### src/rtl/spi_slave_ctrl.sv
// SPI peripheral-side controller: command/address deserialiser and memory port driver.
// Optional build macro SPI_BURST_EN enables auto-incrementing multi-frame bursts.
module spi_slave_ctrl #(
  parameter int ADDR_W = 7,
  parameter int DATA_W = 8
) (
  input  logic              clk,
  input  logic              rst_n,
  input  logic              sclk_pos,
  input  logic              sclk_neg,
  input  logic              cs_n,
  input  logic              mosi,
  output logic              miso,
  output logic              miso_oe,
  output logic [ADDR_W-1:0] mem_addr,
  output logic [DATA_W-1:0] mem_wdata,
  output logic              mem_we,
  output logic              mem_re,
  input  logic [DATA_W-1:0] mem_rdata,
  output logic              busy,
  output logic              abort
);

  localparam logic [2:0] S_IDLE  = 3'd0;
  localparam logic [2:0] S_CMD   = 3'd1;
  localparam logic [2:0] S_FETCH = 3'd2;
  localparam logic [2:0] S_DATA  = 3'd3;
  localparam logic [2:0] S_HOLD  = 3'd4;

  localparam int MAXF = (ADDR_W + 1 > DATA_W) ? ADDR_W + 1 : DATA_W;
  localparam int CW   = $clog2(MAXF + 1);
  localparam logic [CW-1:0] CMD_LAST  = CW'(ADDR_W);
  localparam logic [CW-1:0] DATA_LAST = CW'(DATA_W - 1);

  logic [2:0]        state;
  logic [CW-1:0]     bit_cnt;
  logic [CW-1:0]     cnt_nxt;
  logic              data_end;
  logic [ADDR_W-1:0] addr_sr;
  logic [DATA_W-1:0] rx_sr;
  logic [DATA_W-1:0] tx_sr;
  logic              rw;
  logic              ld_pend;
  logic              inc_pend;

  assign miso = miso_oe & tx_sr[DATA_W-1];

  // Count after any sclk_pos in this clk, so a coincident sclk_neg sees the updated count.
  always_comb begin
    data_end = sclk_pos && (bit_cnt == DATA_LAST);
    cnt_nxt  = bit_cnt;
    if (sclk_pos) cnt_nxt = data_end ? '0 : bit_cnt + CW'(1);
  end

  always_ff @(posedge clk or negedge rst_n) begin
    if (!rst_n) begin
      state     <= S_IDLE;
      bit_cnt   <= '0;
      addr_sr   <= '0;
      rx_sr     <= '0;
      tx_sr     <= '0;
      rw        <= 1'b0;
      ld_pend   <= 1'b0;
      inc_pend  <= 1'b0;
      miso_oe   <= 1'b0;
      mem_addr  <= '0;
      mem_wdata <= '0;
      mem_we    <= 1'b0;
      mem_re    <= 1'b0;
      busy      <= 1'b0;
      abort     <= 1'b0;
    end else begin
      mem_we  <= 1'b0;
      mem_re  <= 1'b0;
      abort   <= 1'b0;
      // Read data is valid the clk after the strobe; load tx one clk later.
      ld_pend <= mem_re;
      if (cs_n) begin
        abort    <= (state == S_CMD || state == S_DATA) && (bit_cnt != '0);
        state    <= S_IDLE;
        busy     <= 1'b0;
        miso_oe  <= 1'b0;
        bit_cnt  <= '0;
        rx_sr    <= '0;
        tx_sr    <= '0;
        ld_pend  <= 1'b0;
        inc_pend <= 1'b0;
      end else begin
        case (state)
          S_IDLE: begin
            state   <= S_CMD;
            busy    <= 1'b1;
            bit_cnt <= '0;
            addr_sr <= '0;
          end
          S_CMD: begin
            if (sclk_pos) begin
              if (bit_cnt == CMD_LAST) begin
                mem_addr <= addr_sr;
                rw       <= mosi;
                bit_cnt  <= '0;
                if (mosi) begin
                  state  <= S_FETCH;
                  mem_re <= 1'b1;
                end else begin
                  state  <= S_DATA;
                end
              end else begin
                addr_sr <= {addr_sr[ADDR_W-2:0], mosi};
                bit_cnt <= bit_cnt + CW'(1);
              end
            end
          end
          S_FETCH: begin
            if (ld_pend) begin
              tx_sr   <= mem_rdata;
              miso_oe <= 1'b1;
              state   <= S_DATA;
            end
          end
          S_DATA: begin
            if (inc_pend) begin
              inc_pend <= 1'b0;
              mem_addr <= mem_addr + ADDR_W'(1);
              if (rw) mem_re <= 1'b1;
            end
            if (ld_pend) tx_sr <= mem_rdata;
            bit_cnt <= cnt_nxt;
            if (sclk_pos && !rw) rx_sr <= {rx_sr[DATA_W-2:0], mosi};
            if (data_end) begin
              if (!rw) begin
                mem_we    <= 1'b1;
                mem_wdata <= {rx_sr[DATA_W-2:0], mosi};
              end
`ifdef SPI_BURST_EN
              inc_pend <= 1'b1;
`else
              state    <= S_HOLD;
              miso_oe  <= 1'b0;
`endif
            end
            // The trailing falling edge of a frame (count back at 0) must not disturb the MSB.
            if (sclk_neg && rw && cnt_nxt != '0) tx_sr <= {tx_sr[DATA_W-2:0], 1'b0};
          end
          S_HOLD: begin
            miso_oe <= 1'b0;
          end
          default: state <= S_IDLE;
        endcase
      end
    end
  end

endmodule
### config.mk
export PLATFORM = ihp-sg13g2
export DESIGN_NAME = spi_slave_ctrl
export DESIGN_NICKNAME = d
export VERILOG_FILES = /design/src/rtl/spi_slave_ctrl.sv
export SDC_FILE = /design/constraint.sdc
export NUM_CORES = 1
export LEC_CHECK = 0
export BUFFER_PORTS_ARGS = -buffer_cell sg13g2_buf_2
export CAP_MARGIN = 20
export CORE_MARGIN = 22
export CORE_UTILIZATION = 45
export DETAILED_ROUTE_END_ITERATION = 10
export PLACE_DENSITY_LB_ADDON = 0.08
export RECOVER_POWER = 25
export SETUP_SLACK_MARGIN = 0.02
export SLEW_MARGIN = 5
export SYNTH_ARGS = -nofsm -noshare
export SYNTH_HDL_FRONTEND = slang
export SYNTH_SLANG_ARGS = --single-unit
### constraint.sdc
create_clock -name clk -period 1.38 [get_ports clk]
set_input_delay 0.207 -clock clk [delete_from_list [all_inputs] [get_ports clk]]
set_output_delay 0.207 -clock clk [all_outputs]
set_load 0.01 [all_outputs]
### ihp-sg13g2_excerpts/config.mk
# Some lines of ihp-sg13g2/config.mk
# The design's config.mk overrides what is set with ?=.
export DONT_USE_CELLS += \
sg13g2_lgcp_1 \
sg13g2_sighold \
sg13g2_slgcp_1 \
sg13g2_dfrbp_2
export CORE_MARGIN ?= 17.5
export PLACE_DENSITY ?= 0.65
export MIN_ROUTING_LAYER    ?= Metal2
export MAX_ROUTING_LAYER    ?= Metal5
### ihp-sg13g2_excerpts/tech.lef
# Some lines of ihp-sg13g2/lef/sg13g2_tech.lef
LAYER Metal1
  TYPE ROUTING ;
  DIRECTION HORIZONTAL ;
  PITCH 0.42 ;
  WIDTH 0.16 ;
END Metal1
LAYER Metal2
  TYPE ROUTING ;
  DIRECTION VERTICAL ;
  PITCH 0.48 ;
  WIDTH 0.20 ;
END Metal2
LAYER Metal3
  TYPE ROUTING ;
  DIRECTION HORIZONTAL ;
  PITCH 0.42 ;
  WIDTH 0.20 ;
END Metal3
LAYER Metal4
  TYPE ROUTING ;
  DIRECTION VERTICAL ;
  PITCH 0.48 ;
  WIDTH 0.20 ;
END Metal4
LAYER Metal5
  TYPE ROUTING ;
  DIRECTION HORIZONTAL ;
  PITCH 0.42 ;
  WIDTH 0.20 ;
END Metal5
# Some lines of ihp-sg13g2/lef/sg13g2_stdcell.lef
SITE CoreSite
  CLASS CORE ;
  SIZE 0.48 BY 3.78 ;
END CoreSite
### ihp-sg13g2_excerpts/setRC.tcl
# Some lines of ihp-sg13g2/setRC.tcl
# kohm/um and pF/um, for estimates until the routed wires are extracted.
set_layer_rc -layer Metal2 -resistance 2.53519E-03 -capacitance 1.69121E-04
set_layer_rc -layer Metal3 -resistance 1.54329E-03 -capacitance 1.82832E-04
set_layer_rc -layer Metal4 -resistance 6.31424E-04 -capacitance 1.66454E-04
set_layer_rc -layer Metal5 -resistance 6.84051E-04 -capacitance 8.57431E-05
set_wire_rc -signal -resistance 2.07259E-03 -capacitance 1.73072E-04
set_wire_rc -clock -resistance 2.48603E-03 -capacitance 1.44812E-04
### ihp-sg13g2_excerpts/cells.lib
/* Parts of the Liberty data used for synthesis and timing (excerpt, values as in the source). It
   holds, for a selection of cell families, the type with the most total area after synthesis of run
   1. Some cells of the worst setup path after layout of run 1 are included. Delay tables are given
   for some arcs of that path, cut to the rows and columns near its slews and loads. Where several
   tables fit an arc's edges, the slowest sets its delay; tables that set no delay on this path are
   left out. Further tables are examples, with their first few index points only. Everything else is
   left out. */
/* ihp-sg13g2/lib/sg13g2_stdcell_typ_1p20V_25C.lib */
library (sg13g2_stdcell_typ_1p20V_25C) {
  delay_model : table_lookup;
  capacitive_load_unit (1,pf);
  leakage_power_unit : "1pW";
  time_unit : "1ns";
  voltage_unit : "1V";
  nom_temperature : 25;
  nom_voltage : 1.2;
  operating_conditions (sg13g2_stdcell_typ_1p20V_25C) {
    process : 1;
    temperature : 25;
    voltage : 1.2;
  }
  lu_table_template (TIMING_DELAY_7x7ds1) {
    variable_1 : input_net_transition;
    variable_2 : total_output_net_capacitance;
  }
  power_lut_template (passive_POWER_7x1ds1) {
    variable_1 : input_transition_time;
  }
  cell (sg13g2_a22oi_1) {
    area : 10.8486;
    cell_leakage_power : 138.865;
    pin (Y) {
      direction : "output";
      function : "!((A1*A2)+(B1*B2))";
    }
    pin (A1) {
      direction : "input";
      capacitance : 0.00310361;
    }
    pin (A2) {
      direction : "input";
      capacitance : 0.00309569;
    }
    pin (B1) {
      direction : "input";
      capacitance : 0.00303787;
    }
    pin (B2) {
      direction : "input";
      capacitance : 0.00301539;
    }
  }
  cell (sg13g2_and2_1) {
    area : 9.072;
    cell_leakage_power : 137.61;
    pin (X) {
      direction : "output";
      function : "(A*B)";
    }
    pin (A) {
      direction : "input";
      capacitance : 0.00254256;
    }
    pin (B) {
      direction : "input";
      capacitance : 0.00253612;
    }
  }
  cell (sg13g2_buf_1) {
    area : 7.2576;
    pin (X) {
      direction : "output";
      function : "A";
      timing () {
        related_pin : "A";
        timing_sense : positive_unate;
        timing_type : combinational;
        cell_fall (TIMING_DELAY_7x7ds1) {
          index_1 ("0.0186, 0.0966");
          index_2 ("0.039, 0.0648, 0.108");
          values ( \
            "0.142774, 0.200168, 0.296146", \
            "0.177085, 0.234525, 0.330515" \
          );
        }
      }
    }
    pin (A) {
      direction : "input";
      capacitance : 0.00226339;
    }
  }
  cell (sg13g2_dfrbpq_1) {
    area : 48.9888;
    cell_leakage_power : 510.516;
    pin (Q) {
      direction : "output";
      function : "IQ";
      timing () {
        related_pin : "CLK";
        timing_sense : non_unate;
        timing_type : rising_edge;
        cell_rise (TIMING_DELAY_7x7ds1) {
          index_1 ("0.0186, 0.0966");
          index_2 ("0.0234, 0.039");
          values ( \
            "0.221556, 0.264872", \
            "0.259702, 0.303134" \
          );
        }
      }
    }
    pin (CLK) {
      direction : "input";
      capacitance : 0.00276968;
      internal_power () {
        rise_power (passive_POWER_7x1ds1) {
          index_1 ("0.0186, 0.0966");
          values ( \
            "0.0110468, 0.0106605" \
          );
        }
      }
    }
    pin (D) {
      direction : "input";
      capacitance : 0.00141962;
    }
    pin (RESET_B) {
      direction : "input";
      capacitance : 0.00508666;
    }
    ff (IQ,IQN) {
      clear : "RESET_B'";
      clocked_on : "CLK";
      next_state : "D";
    }
  }
  cell (sg13g2_mux2_1) {
    area : 18.144;
    cell_leakage_power : 246.339;
    pin (X) {
      direction : "output";
      function : "(!S*A0)+(S*A1)";
      timing () {
        related_pin : "S";
        timing_sense : negative_unate;
        timing_type : combinational;
        when : "(A0 * !A1)";
        cell_rise (TIMING_DELAY_7x7ds1) {
          index_1 ("0.174, 0.3294");
          index_2 ("0.001, 0.0234, 0.039");
          values ( \
            "0.169573, 0.238893, 0.282511", \
            "0.198968, 0.268352, 0.312032" \
          );
        }
      }
    }
    pin (A0) {
      direction : "input";
      capacitance : 0.00278055;
    }
    pin (A1) {
      direction : "input";
      capacitance : 0.00288461;
    }
    pin (S) {
      direction : "input";
      capacitance : 0.00505031;
    }
  }
  cell (sg13g2_nand2_1) {
    area : 7.2576;
    pin (Y) {
      direction : "output";
      function : "!(A*B)";
      timing () {
        related_pin : "B";
        timing_sense : negative_unate;
        timing_type : combinational;
        cell_fall (TIMING_DELAY_7x7ds1) {
          index_1 ("0.0966, 0.174");
          index_2 ("0.001, 0.0234, 0.039");
          values ( \
            "0.0596944, 0.16506, 0.229528", \
            "0.0739712, 0.196359, 0.264002" \
          );
        }
      }
    }
    pin (A) {
      direction : "input";
      capacitance : 0.00288593;
    }
    pin (B) {
      direction : "input";
      capacitance : 0.00297812;
    }
  }
  cell (sg13g2_nor3_1) {
    area : 9.072;
    pin (Y) {
      direction : "output";
      function : "!(A+B+C)";
      timing () {
        related_pin : "C";
        timing_sense : negative_unate;
        timing_type : combinational;
        cell_rise (TIMING_DELAY_7x7ds1) {
          index_1 ("0.0186, 0.0966, 0.174, 0.3294");
          index_2 ("0.001, 0.0234");
          values ( \
            "0.05497, 0.255903", \
            "0.079928, 0.28532", \
            "0.0963977, 0.315647", \
            "0.11943, 0.375461" \
          );
        }
      }
    }
    pin (A) {
      direction : "input";
      capacitance : 0.00301098;
    }
    pin (B) {
      direction : "input";
      capacitance : 0.00302226;
    }
    pin (C) {
      direction : "input";
      capacitance : 0.00289876;
    }
  }
}
Word-level counts from Yosys, hierarchy flattened. Cells that the tools add are included.

Register bits: 52. Output and inout bits: 21.

Mux-type cells: 48. Eq/ne operators: 14. Bitwise operators: 3. Reductions and logical operators: 26. $add $sub $neg: 2.

Operators by type and width (count): $mux W7 (8); $pmux W7 S2 (2); $mux W8 (3); $mux W1 (20); $mux W4 (5); $pmux W8 S2 (1); $reduce_bool A4 Y1 (4); $mux W3 (5); $pmux W3 S5 (1); $pmux W4 S3 (1); $reduce_and A4 Y1 (3); $reduce_and A5 Y1 (2); $reduce_bool A2 Y1 (5); $ne A3 B3 Y1 const B (3); $ne A2 B2 Y1 const B (4); $add A7 B1 Y7 const B (1); $eq A3 B2 Y1 const B (2); $logic_and A1 B1 Y1 (5); $add A4 B1 Y4 const B (1); $eq A4 B3 Y1 const B (1); $reduce_and A2 Y1 (2); $eq A3 B1 Y1 const B (1); $eq A3 B3 Y1 const B (1); $logic_not A3 Y1 (1); 10 further kinds (11).

Logic depth before layout (Yosys ltp). Gate-level depths: netlist of run 1.

Depth after elaboration: 9. Mapped depth: 7. Mapped depth without buffers: 4.

Worst setup path after synthesis of run 1. Ideal clock, no wire load.

Path type: reg2reg. Start point: register bit_cnt[0]. End point: register mem_addr[2]. Clock period less this slack: 998 ps. Stages on the path, launching flop included: 6. Setup time: 119 ps. Data arrival time: 879 ps. Slack: 382 ps. Path through: dfrbpq_1 -> nand3_1 -> nor2_2 -> nand3b_1 -> buf_4 -> mux2_1.

Longest elaborated chain between the ends: 3.

RTL lines: from (decl) (line 36) `logic [CW-1:0] bit_cnt;`; from (signal assigned) (line 110) `bit_cnt <= bit_cnt + CW'(1);`; from (signal assigned) (line 128) `bit_cnt <= cnt_nxt;`; $eq A4 B3 Y1 (line 98) `if (bit_cnt == CMD_LAST) begin`; $ne A2 B1 Y1 (no line); $reduce_and A5 Y1 (no line); to (signal assigned) (line 99) `mem_addr <= addr_sr;`; to (signal assigned) (line 124) `mem_addr <= mem_addr + ADDR_W'(1);`; to (decl) (line 15) `output logic [ADDR_W-1:0] mem_addr,`.

Every way passes these cells. A chain may end at the register's enable or synchronous reset.

Worst setup path in the final report of run 1.
Start point: register bit_cnt[2]. End point: register mem_wdata[6].

Longest elaborated chain between the ends: 3.

RTL lines: $eq A4 B3 Y1 (line 50) `data_end = sclk_pos && (bit_cnt == DATA_LAST);`; $logic_and A1 B1 Y1 (line 50); $reduce_and A4 Y1 (no line); to (signal assigned) (line 133) `mem_wdata <= {rx_sr[DATA_W-2:0], mosi};`; to (decl) (line 16) `output logic [DATA_W-1:0] mem_wdata,`.

Every way passes these cells.

Use of the excerpt's cells after synthesis of run 1.
Instances and area: dfrbpq_1 (count 51, area of all instances 2498.4 µm²); mux2_1 (count 32, area of all instances 580.6 µm²); and2_1 (count 15, area of all instances 136.1 µm²); a22oi_1 (count 12, area of all instances 130.2 µm²); nand2_1 (count 16, area of all instances 116.1 µm²); nor3_1 (count 8, area of all instances 72.6 µm²); buf_1 (count 9, area of all instances 65.3 µm²); other types (23) (count 116, area of all instances 1143.1 µm²); all cells (count 259, area of all instances 4742.4 µm²).

Worst setup path after layout of run 1, arc by arc. Loads are pin plus wire capacitance. Wire resistance can move a delay away from a plain table lookup.

Path type: reg2reg. Launch clock arrival: 0.2325 ns.

Arcs: dfrbpq_1 (arc CLK -> Q, edges rise -> rise, wire delay to the input 0.0000 ns, input transition 0.0493 ns, fanout 7, load 0.0285 pF, cell delay 0.2507 ns, output arrival 0.4832 ns); nand2b_1 (arc B -> Y, edges rise -> fall, wire delay to the input 0.0002 ns, input transition 0.1213 ns, fanout 5, load 0.0233 pF, cell delay 0.1773 ns, output arrival 0.6606 ns); nor3_1 (arc C -> Y, edges fall -> rise, wire delay to the input 0.0002 ns, input transition 0.1485 ns, fanout 1, load 0.0048 pF, cell delay 0.1276 ns, output arrival 0.7885 ns); nand2_1 (arc B -> Y, edges rise -> fall, wire delay to the input 0.0000 ns, input transition 0.1151 ns, fanout 2, load 0.0090 pF, cell delay 0.1020 ns, output arrival 0.8906 ns); buf_1 (arc A -> X, edges fall -> fall, wire delay to the input 0.0000 ns, input transition 0.0746 ns, fanout 8, load 0.0550 pF, cell delay 0.2021 ns, output arrival 1.0927 ns); mux2_1 (arc S -> X, edges fall -> rise, wire delay to the input 0.0009 ns, input transition 0.1742 ns, fanout 1, load 0.0040 pF, cell delay 0.1789 ns, output arrival 1.2724 ns).

Data arrival time: 1.2725 ns. Data required time: 1.4975 ns. Slack: 0.2250 ns.

==> results of run 1 <==
power by group through the flow:
stage / Clock (uW) / Combinational [uW] / Sequential (uW)
after detailed placement: 0 / 117 / 2050
final: 581 / 115 / 2020
after global placement: 0 / 117 / 2050
after CTS: 598 / 117 / 2020
after global routing: 646 / 125 / 2020
after floorplan: 0 / 55.0 / 2050
final cells by class:
cell class,count,area [um2]
fill,578,4720
sequential,51,2500
multi-input combinational,183,2060
timing repair buffer,68,557
clock buffer,9,131
inverter,11,59.9
clock inverter,5,27.2
routing by layer:
metal	vias to the layer above	part of all wire [%]
Metal1	1084	-
Metal2	896	54
Metal3	16	45
Metal4	0	0.72
Metal5	-	0
kinds of logic (layout without fill, tap and decap cells):
family | Yosys count | in the layout | synth area share (%)
buffers and inverters | 25 | 93 | 3.94
AO/OA/AOI/OAI | 42 | 42 | 9.21
flip-flops | 51 | 51 | 52.7
XOR/XNOR | 1 | 1 | 0.306
multiplexers | 32 | 32 | 12.2
AND/OR/NAND/NOR | 108 | 108 | 21.6
cell usage after synthesis:
| master | instances |
|---|---|
| a21o_1 | 8 |
| a21oi_1 | 13 |
| a21oi_2 | 1 |
| a22oi_1 | 12 |
| and2_1 | 15 |
| and3_1 | 1 |
| and4_1 | 1 |
| buf_1 | 9 |
| buf_2 | 2 |
| buf_4 | 3 |
| dfrbpq_1 | 51 |
| inv_1 | 11 |
| mux2_1 | 32 |
| nand2_1 | 16 |
| nand2b_1 | 11 |
| nand3_1 | 8 |
| nand3b_1 | 8 |
| nand4_1 | 9 |
| nor2_1 | 15 |
| nor2_2 | 1 |
| nor2b_1 | 4 |
| nor2b_2 | 2 |
| nor3_1 | 8 |
| nor3_2 | 2 |
| nor4_1 | 4 |
| nor4_2 | 1 |
| o21ai_1 | 8 |
| or2_1 | 1 |
| or3_1 | 1 |
| xnor2_1 | 1 |
per-stage QoR:
step	hold WS (ns)	setup slack (ns)	cells	power [uW]
after CTS	0.146	0.224	327	2730
after global placement	0.275	0.230	313	2160
final	0.155	0.225	327	2710
after detailed placement	0.278	0.207	313	2160
after global routing	0.143	0.0922	327	2790
after floorplan	0.262	0.382	259	2100
path summary, 6_finish.rpt:
| path | start | end | slack (ns) | depth (start not counted) |
|---|---|---|---|---|
| worst max-delay path | bit_cnt[2] | mem_wdata[6] | 0.22 | 5 |
| worst min-delay path | cs_n | state[1] | 0.15 | 2 |
| worst max register to register | bit_cnt[2] | mem_wdata[6] | 0.22 | 5 |
| worst min register to register | busy | busy | 0.29 | 2 |
| max in group asynchronous | rst_n | mem_wdata[2] | 0.60 | 3 |
| min in group asynchronous | rst_n | tx_sr[5] | 0.27 | 1 |
registers in the layout, summed over array words and instances, names as in the netlist:
signal,cells
busy,1
abort,1
addr_sr,7
rx_sr,7
mem_addr,7
tx_sr,8
state,3
ld_pend,1
rw,1
mem_wdata,8
miso_oe,1
bit_cnt,4
mem_re,1
mem_we,1
==> results, run 1 <==
- The half-perimeter wire length after detailed placement is 6.34 mm.
- The die covers 0.0215 mm2.
- The worst hold-check path type is input pin to flop.
- Dividing the detail-routed wire length by the instance count gives 25.6 um.
- The slowest cell on the critical path is dfrbpq_1.
- The flow inserted 0 tap cells.
- The run finished with clean final reports.
- The netlist area before placement is 0.00474 mm2.
- Combinational logic is responsible for 4.2% of the overall power.
- The violation count after the first detailed-route iteration is 109.
- The relative contribution of the clock network to total power is 21.4%.
- The detailed-route wire length is 8.36 mm.
- The worst setup path is captured at a flop.
- The highest achievable clock rate is 866 MHz.
- The final instance area is 0.00533 mm2.
- The total length of routed Metal3 wires is 3.78 mm.
- The CTS H-tree depth is 3.
- The buffering stage count on the worst path with inverters included is 1.
- The clock arrives with 0.00521 ns of skew.
- The worst-case vdd ir drop is 0.00403 V.
- The count of final hold-check violations is 0.
- The global routing usage on Metal2 is 13.6%.
- The proportion of layout cells with a drive suffix above 1 is 15.6%.
- Summed over all failing endpoints, the final setup total negative slack is 0 ns.
- The floorplan step set the die height to 147 um.
- TritonCTS built the clock tree.
- The static leakage power is 0.315 uW.
- The number of buffer cells added on primary ports is 34.
- The post-cts gate resize count is 0.
- The signal on the critical path passes through nand2b_1, nor3_1, nand2_1, buf_1, mux2_1.
- In the layout the commonest cells are dfrbpq_1 (51), buf_2 (35), buf_1 (33).
- In the global route stage, Metal4 resource usage came out at 0%.
- The routed layout has 1996 vias.
- The worst setup path is of the flop to flop kind.
- The switching share of total power is 14.8%.
- The final standard cell utilization of the core is 53.1%.
- At the end of routability-driven placement, the weighted congestion stood at 0.491.
- Metal2 is the most crowded layer.
- The slew at the pin closest to its max-slew limit is 0.355 ns.
- For this run, the slowest stage of the critical path takes 0.25 ns.
- The number of different library cells used by synthesis comes to 30.
- The post-synthesis area per instance is 18.3 um2.
- The synthesis warning total is 1.
- The fraction of Metal3 tracks used by global routing is 8.74%.
- The post-CTS repair timing setup buffer count is 0.
- Setup repair after global routing left no endpoint under its margin.
- The residual antenna-violating net count after detailed routing is 0.
- The total track usage is 5.45%.
- The startpoint kind of the worst setup timing path is a flop.
- The cell class contributing the biggest share of worst-path delay is simple AND/OR/NAND/NOR gates.
- Detailed routing placed a total of 60 um of wire on Metal4.
- The fraction of the yosys area taken by sequential cells is 52.7%.
- The buffer cell driving the clock tree root is buf_4.
- Setup violations remaining at the end of the flow were counted as 0.
- The total iterations of the first detailed-routing run is 4.
- In this run, CTS created clock tree buffers numbering 9.
- The worst slew margin relative to its limit is 85.9%.
- Of all nets on the critical path, the largest fanout is 8.
- The first global-routing pass estimated 13.2 mm of wire.
- The maximum count of clock buffers along a single path is 2.
- Once the floorplan was initialized, standard cells occupied 47.2% of the core.
- After layout, the worst path uses 83.7% of the clock period.
- The floorplan has 26 rows.
- Summed over all instances, the cell type with the most area after synthesis is dfrbpq_1.
- After detailed routing, the number of vias per cell comes to 6.10.
- In the final routing, the length of wire on Metal2 measures 4.52 mm.
- After technology mapping, the gate count stands at 259.
- Leaving out fill and tap cells, the most frequent cell in the layout is dfrbpq_1.
- The via count of the first global-routing pass is 2131.
- The post-route DRC violation count is 0.
- The initial antenna violation count is 0.
- After synthesis the netlist holds a flip-flop and latch count of 51.
- The number of antenna diodes in the final layout is 0.
- The required time of the worst setup path is 1.50 ns.
- The switching power of the nets is 403 uW.
- Summed over its instances, the top area cell type makes up 52.7% of the synthesized netlist area.
- The clock slew seen by the registers of the worst setup and hold paths is 0.05 ns.
- The total overflow left after global routing is 0.
- The portion of total power attributed to sequential cells is 74.4%.
- The number of nets in the synthesized netlist is 273.
- By area the synthesized netlist is led by dfrbpq_1 (53%), mux2_1 (12%), and2_1 (2.9%), a22oi_1 (2.7%), a21oi_1 (2.5%).
- The number of slew-limit violations in the final report came to 0.
- The total area inside the core boundary comes to 0.0100 mm2.
- For this design the top-level I/O count stands at 35.
- The minimum clock period after layout is 1.16 ns.
- Entering global routing, the biggest net connects 9 pins.
- Clock latency on the worst-skew pair, taken at its later pin, is 0.24 ns.
- The number of buffers inserted for hold repair after clock tree synthesis is 0.
- The instance area after placement is 0.00518 mm2.
- From left edge to right edge, the die measures 147 um.
- Data arrives at the worst endpoint at 1.27 ns.
- The internal portion of total power is 2310 uW.
- The net count reported at finish is 338.
- The area added between synthesis and finish is 12.4%.
- The number of maximum-capacitance violations is 0.
- The max-fanout violation count is 0.
- The TritonCTS sink count is 51.
- In this run the power density over the cells is 509 mW/mm2.
Note: power is estimated with default switching activity, not from simulation.
==> inputs of run 2 (changes only) <==
Settings changed: ABC_AREA set to 1.
Clock period 1.38 ns to 1 ns, I/O delays scaled along.
==> results, run 2 <==
- The startpoint of the worst-slack reg-to-reg timing path is bit_cnt[1].
- The highest cell delay on the worst timing path is 0.21 ns (-0.04 ns).
- The via count of the first global-routing pass is 2313 (+8.5%).
- The start point of the worst min-delay path is mosi.
- The total track usage is 5.89% (+0.44 points).
- The last weighted congestion value of the routability-driven placer is 0.491 (unchanged).
- The total length of routed Metal3 wires was 3.76 mm (-0.42%).
- The post-synthesis area per instance was 15.7 um2 (-14%).
- The static leakage power is 0.273 uW (-13%).
- The synthesis warning total is 1 (unchanged).
- The count of different cell masters after synthesis is 26 (-13%).
- The largest registers in the layout are mem_wdata: 8 flops, tx_sr: 8 flops.
- The slew at the pin closest to its max-slew limit is 0.219 ns (-0.135 ns).
- Summed over all instances, the cell type with the most area after synthesis is dfrbpq_1.
- Traced cell by cell, the critical path runs through nand2_2, buf_1, nor3_2, buf_2, buf_1, nand3_1, buf_4, mux2_1.
- The number of diodes added for antenna fixing came to 0 (unchanged).
- The number of maximum-capacitance violations was 0 (unchanged).
- The netlist area before placement is 0.00453 mm2 (-4.6%).
- The cell row count is 26 (unchanged).
- The area of the core region came to 0.00981 mm2 (-2.3%).
- The buffer cell driving the clock tree root is buf_4.
- The instance area after placement is 0.00536 mm2 (+3.4%).
- The total die area is 0.0208 mm2 (-3.2%).
- The maximum number of pins on one net before global-route repair was 9 (unchanged).
- The insertion delay to the later sink of the worst-skew pair is 0.24 ns (about the same).
- The total iterations of the first detailed-routing run is 4 (unchanged).
- The half-perimeter wire length after detailed placement is 6.72 mm (+5.9%).
- The final standard cell utilization of the core is 59.8% (+6.7 points).
- The run finished, with violations left.
- The post-layout worst setup margin is -0.161 ns (-0.386 ns).
- The violation count after the first detailed-route iteration is 159 (+46%).
- The biggest fanout along the worst timing path is 5 (-3).
- The part of the cycle the worst path needs is 116% (+32 points).
- The width of the die is 144 um (-1.6%).
- The maximum count of clock buffers along a single path is 2 (unchanged).
- The effective utilization at floorplan is 46.1% (-1.1 points).
- The ratio of total power to cell area is 883 mW/mm2 (+73%).
- The initial antenna violation count is 0 (unchanged).
- The area added between synthesis and finish is 29.6%.
- The top cell types in the final layout, fill and taps aside, are buf_1 (65), buf_2 (51), dfrbpq_1 (47).
- The synthesized net count is 302 (+11%).
- The CTS buffer count came to 9 (unchanged).
- The filler cell count in the final layout came to 554 (-4.2%).
- The post-route DRC violation count is 0 (unchanged).
- The residual antenna-violating net count after detailed routing is 0 (unchanged).
- The clock slew seen by the registers of the worst setup and hold paths is 0.05 ns (about the same).
- The kind of cell with the highest combined delay along the critical path is buffers and inverters.
- The fraction of the yosys area taken by sequential cells is 55.2% (+2.5 points).
- The worst slew margin relative to its limit is 91.3% (+5.4 points).
- The critical path data arrival time came to 1.28 ns (about the same).
- The per-cell routed wire length is 21.2 um (-17%).
- The number of well taps was 0 (unchanged).
- The critical path is of the flop to flop type.
- Leaving out fill and tap cells, the most frequent cell in the layout is buf_1.
- The net count reported at finish is 430 (+27%).
- The die boundary height is 144 um (-1.6%).
- The count of mapped cells out of synthesis is 288 (+11%).
- The number of buffer cells added on primary ports came to 34 (unchanged).
- On the critical path, the stage with the largest delay is an instance of dfrbpq_2.
- The post-layout instance count excluding filler cells came to 421 (+29%).
- STA classifies the critical path endpoint as a flop.
- The CTS H-tree depth is 3 (unchanged).
- The cell count after placement is 381 (+22%).
- The boundary pin count is 35 (unchanged).
- The clock tree from TritonCTS is done.
- STA classifies the critical path startpoint as a flop.
- The max-fanout violation count is 0 (unchanged).
- The proportion of layout cells with a drive suffix above 1 came to 26.6% (+11 points).
- The global-route wire length before repair is 14.1 mm (+6.4%).
- The detail-routed via count per cell is 5.32 (-13%).
- The Metal2 wire length was 5.02 mm (+11%).
- The required time of the worst setup path is 1.12 ns (-0.38 ns).
- The number of slew-limit violations in the final report was 0 (unchanged).
- The number of buffers inserted for hold repair after clock tree synthesis is 0 (unchanged).
- Setup repair after global routing could not meet its margin everywhere.
- The count of final hold-check violations came to 0 (unchanged).
- The remaining global-route overflow is 0 (unchanged).
- The flip-flop and latch count after synthesis came to 51 (unchanged).
- The final instance area is 0.00587 mm2 (+10%).
- The minimum clock period after layout is 1.16 ns (+0.00587 ns).
- The clock tree skew after final layout is 0.00870 ns (+0.00349 ns).
- The most frequent cell after synthesis is nand2_1.
- The buffering stage count on the worst path with inverters included is 4 (+3).
- The final setup violation count came to 38 (+38).
- The detailed-route wire length is 8.93 mm (+6.8%).
- For this run, the leading register cell type out of synthesis is dfrbpq_1.
- The worst-case vdd ir drop is 0.0219 V (+440%).
- The final reports fail on setup timing.
- Yosys attributes the largest share of cell area to dfrbpq_1 (55%), nand2_1 (8.3%), nand3_1 (7.0%), a21oi_1 (5.2%), o21ai_1 (4.6%).
- The number of vias after detailed routing is 2239 (+12%).
- The routed length on Metal4 is 140 um (+130%).
- By instance count, the cell type seen most on the critical path is buf_1.
- The share of the synthesized area in the top cell type is 55.2% (+2.5 points).
- The worst hold-check path type is input pin to flop.
- The TritonCTS sink count is 51 (unchanged).
- Ranked by instance count, the synthesized netlist is headed by nand2_1 (52), dfrbpq_1 (51), inv_1 (37).
- The critical path starts at bit_cnt[1].
- The highest achievable clock rate is 861 MHz (-0.51%).
-- run 2: stage by stage --
| step | setup TNS [ns] | total power [uW] | setup WS (ns) | hold slack [ns] |
|---|---|---|---|---|
| after floorplan | -1.10 | 3640 | -0.109 | 0.203 |
| after global placement | -0.845 | 4120 | -0.0548 | 0.279 |
| after detailed placement | -2.27 | 4130 | -0.113 | 0.278 |
| after CTS | -3.01 | 5150 | -0.123 | 0.0909 |
| after global routing | -7.73 | 5410 | -0.264 | 0.0974 |
| final | -4.60 | 5180 | -0.161 | 0.107 |
-- run 2: area by class of cell --
| cell class | count | area, um2 | share of cell area (%) |
|---|---|---|---|
| clock buffer | 11 | 145 | 2.47 |
| inverter | 38 | 225 | 3.84 |
| multi-input combinational | 190 | 1810 | 30.9 |
| clock inverter | 5 | 27.2 | 0.464 |
| sequential | 51 | 2510 | 42.7 |
| timing repair buffer | 126 | 1150 | 19.6 |
-- run 2: logic make-up after synthesis --
family          Yosys count  share of synthesized area (%)
compound gates           54                           11.1
simple gates            126                           23.0
buf+inv                  47                           6.86
mux                       7                           2.81
flops                    51                           55.2
xor+xnor                  3                          0.962
-- run 2: worst register-to-register path, delay by kind of cell (launching register included) --
kind / cells / stage delay, ns
and+or+nand+nor: 3 / 0.29
DFF: 1 / 0.21
muxes: 1 / 0.14
buffers and inverters: 4 / 0.40
-- run 2: final timing paths --
kind	end	slack [ns]	cells past startpoint
worst max-delay path	mem_wdata[4]	-0.16	8
worst min-delay path	addr_sr[0]	0.11	3
worst max register to register	mem_wdata[4]	-0.16	8
worst min register to register	ld_pend	0.29	1
max in group asynchronous	tx_sr[0]	0.32	3
min in group asynchronous	mem_addr[0]	0.20	1
-- run 2: repair_timing --
action                     4_1_cts  5_1_grt
gates cloned                     0        0
setup endpoints to repair       47       48
setup buffers                   15       11
pin swaps                       13       16
gates resized for setup         25       13
-- run 2: report_power, final --
part	internal [uW]	switching [uW]	total (uW)
clock network	370	477	848
logic	563	695	1260
registers	2990	82.1	3070
total	3920	1250	5180
-- run 2: metal layers --
metal | vias to the layer above | GRT usage, % | part of all wire (%)
Metal1 | 1245 | - | -
Metal2 | 960 | 15.5 | 56
Metal3 | 34 | 8.87 | 42
Metal4 | 0 | 0 | 1.6
Metal5 | - | 0 | 0
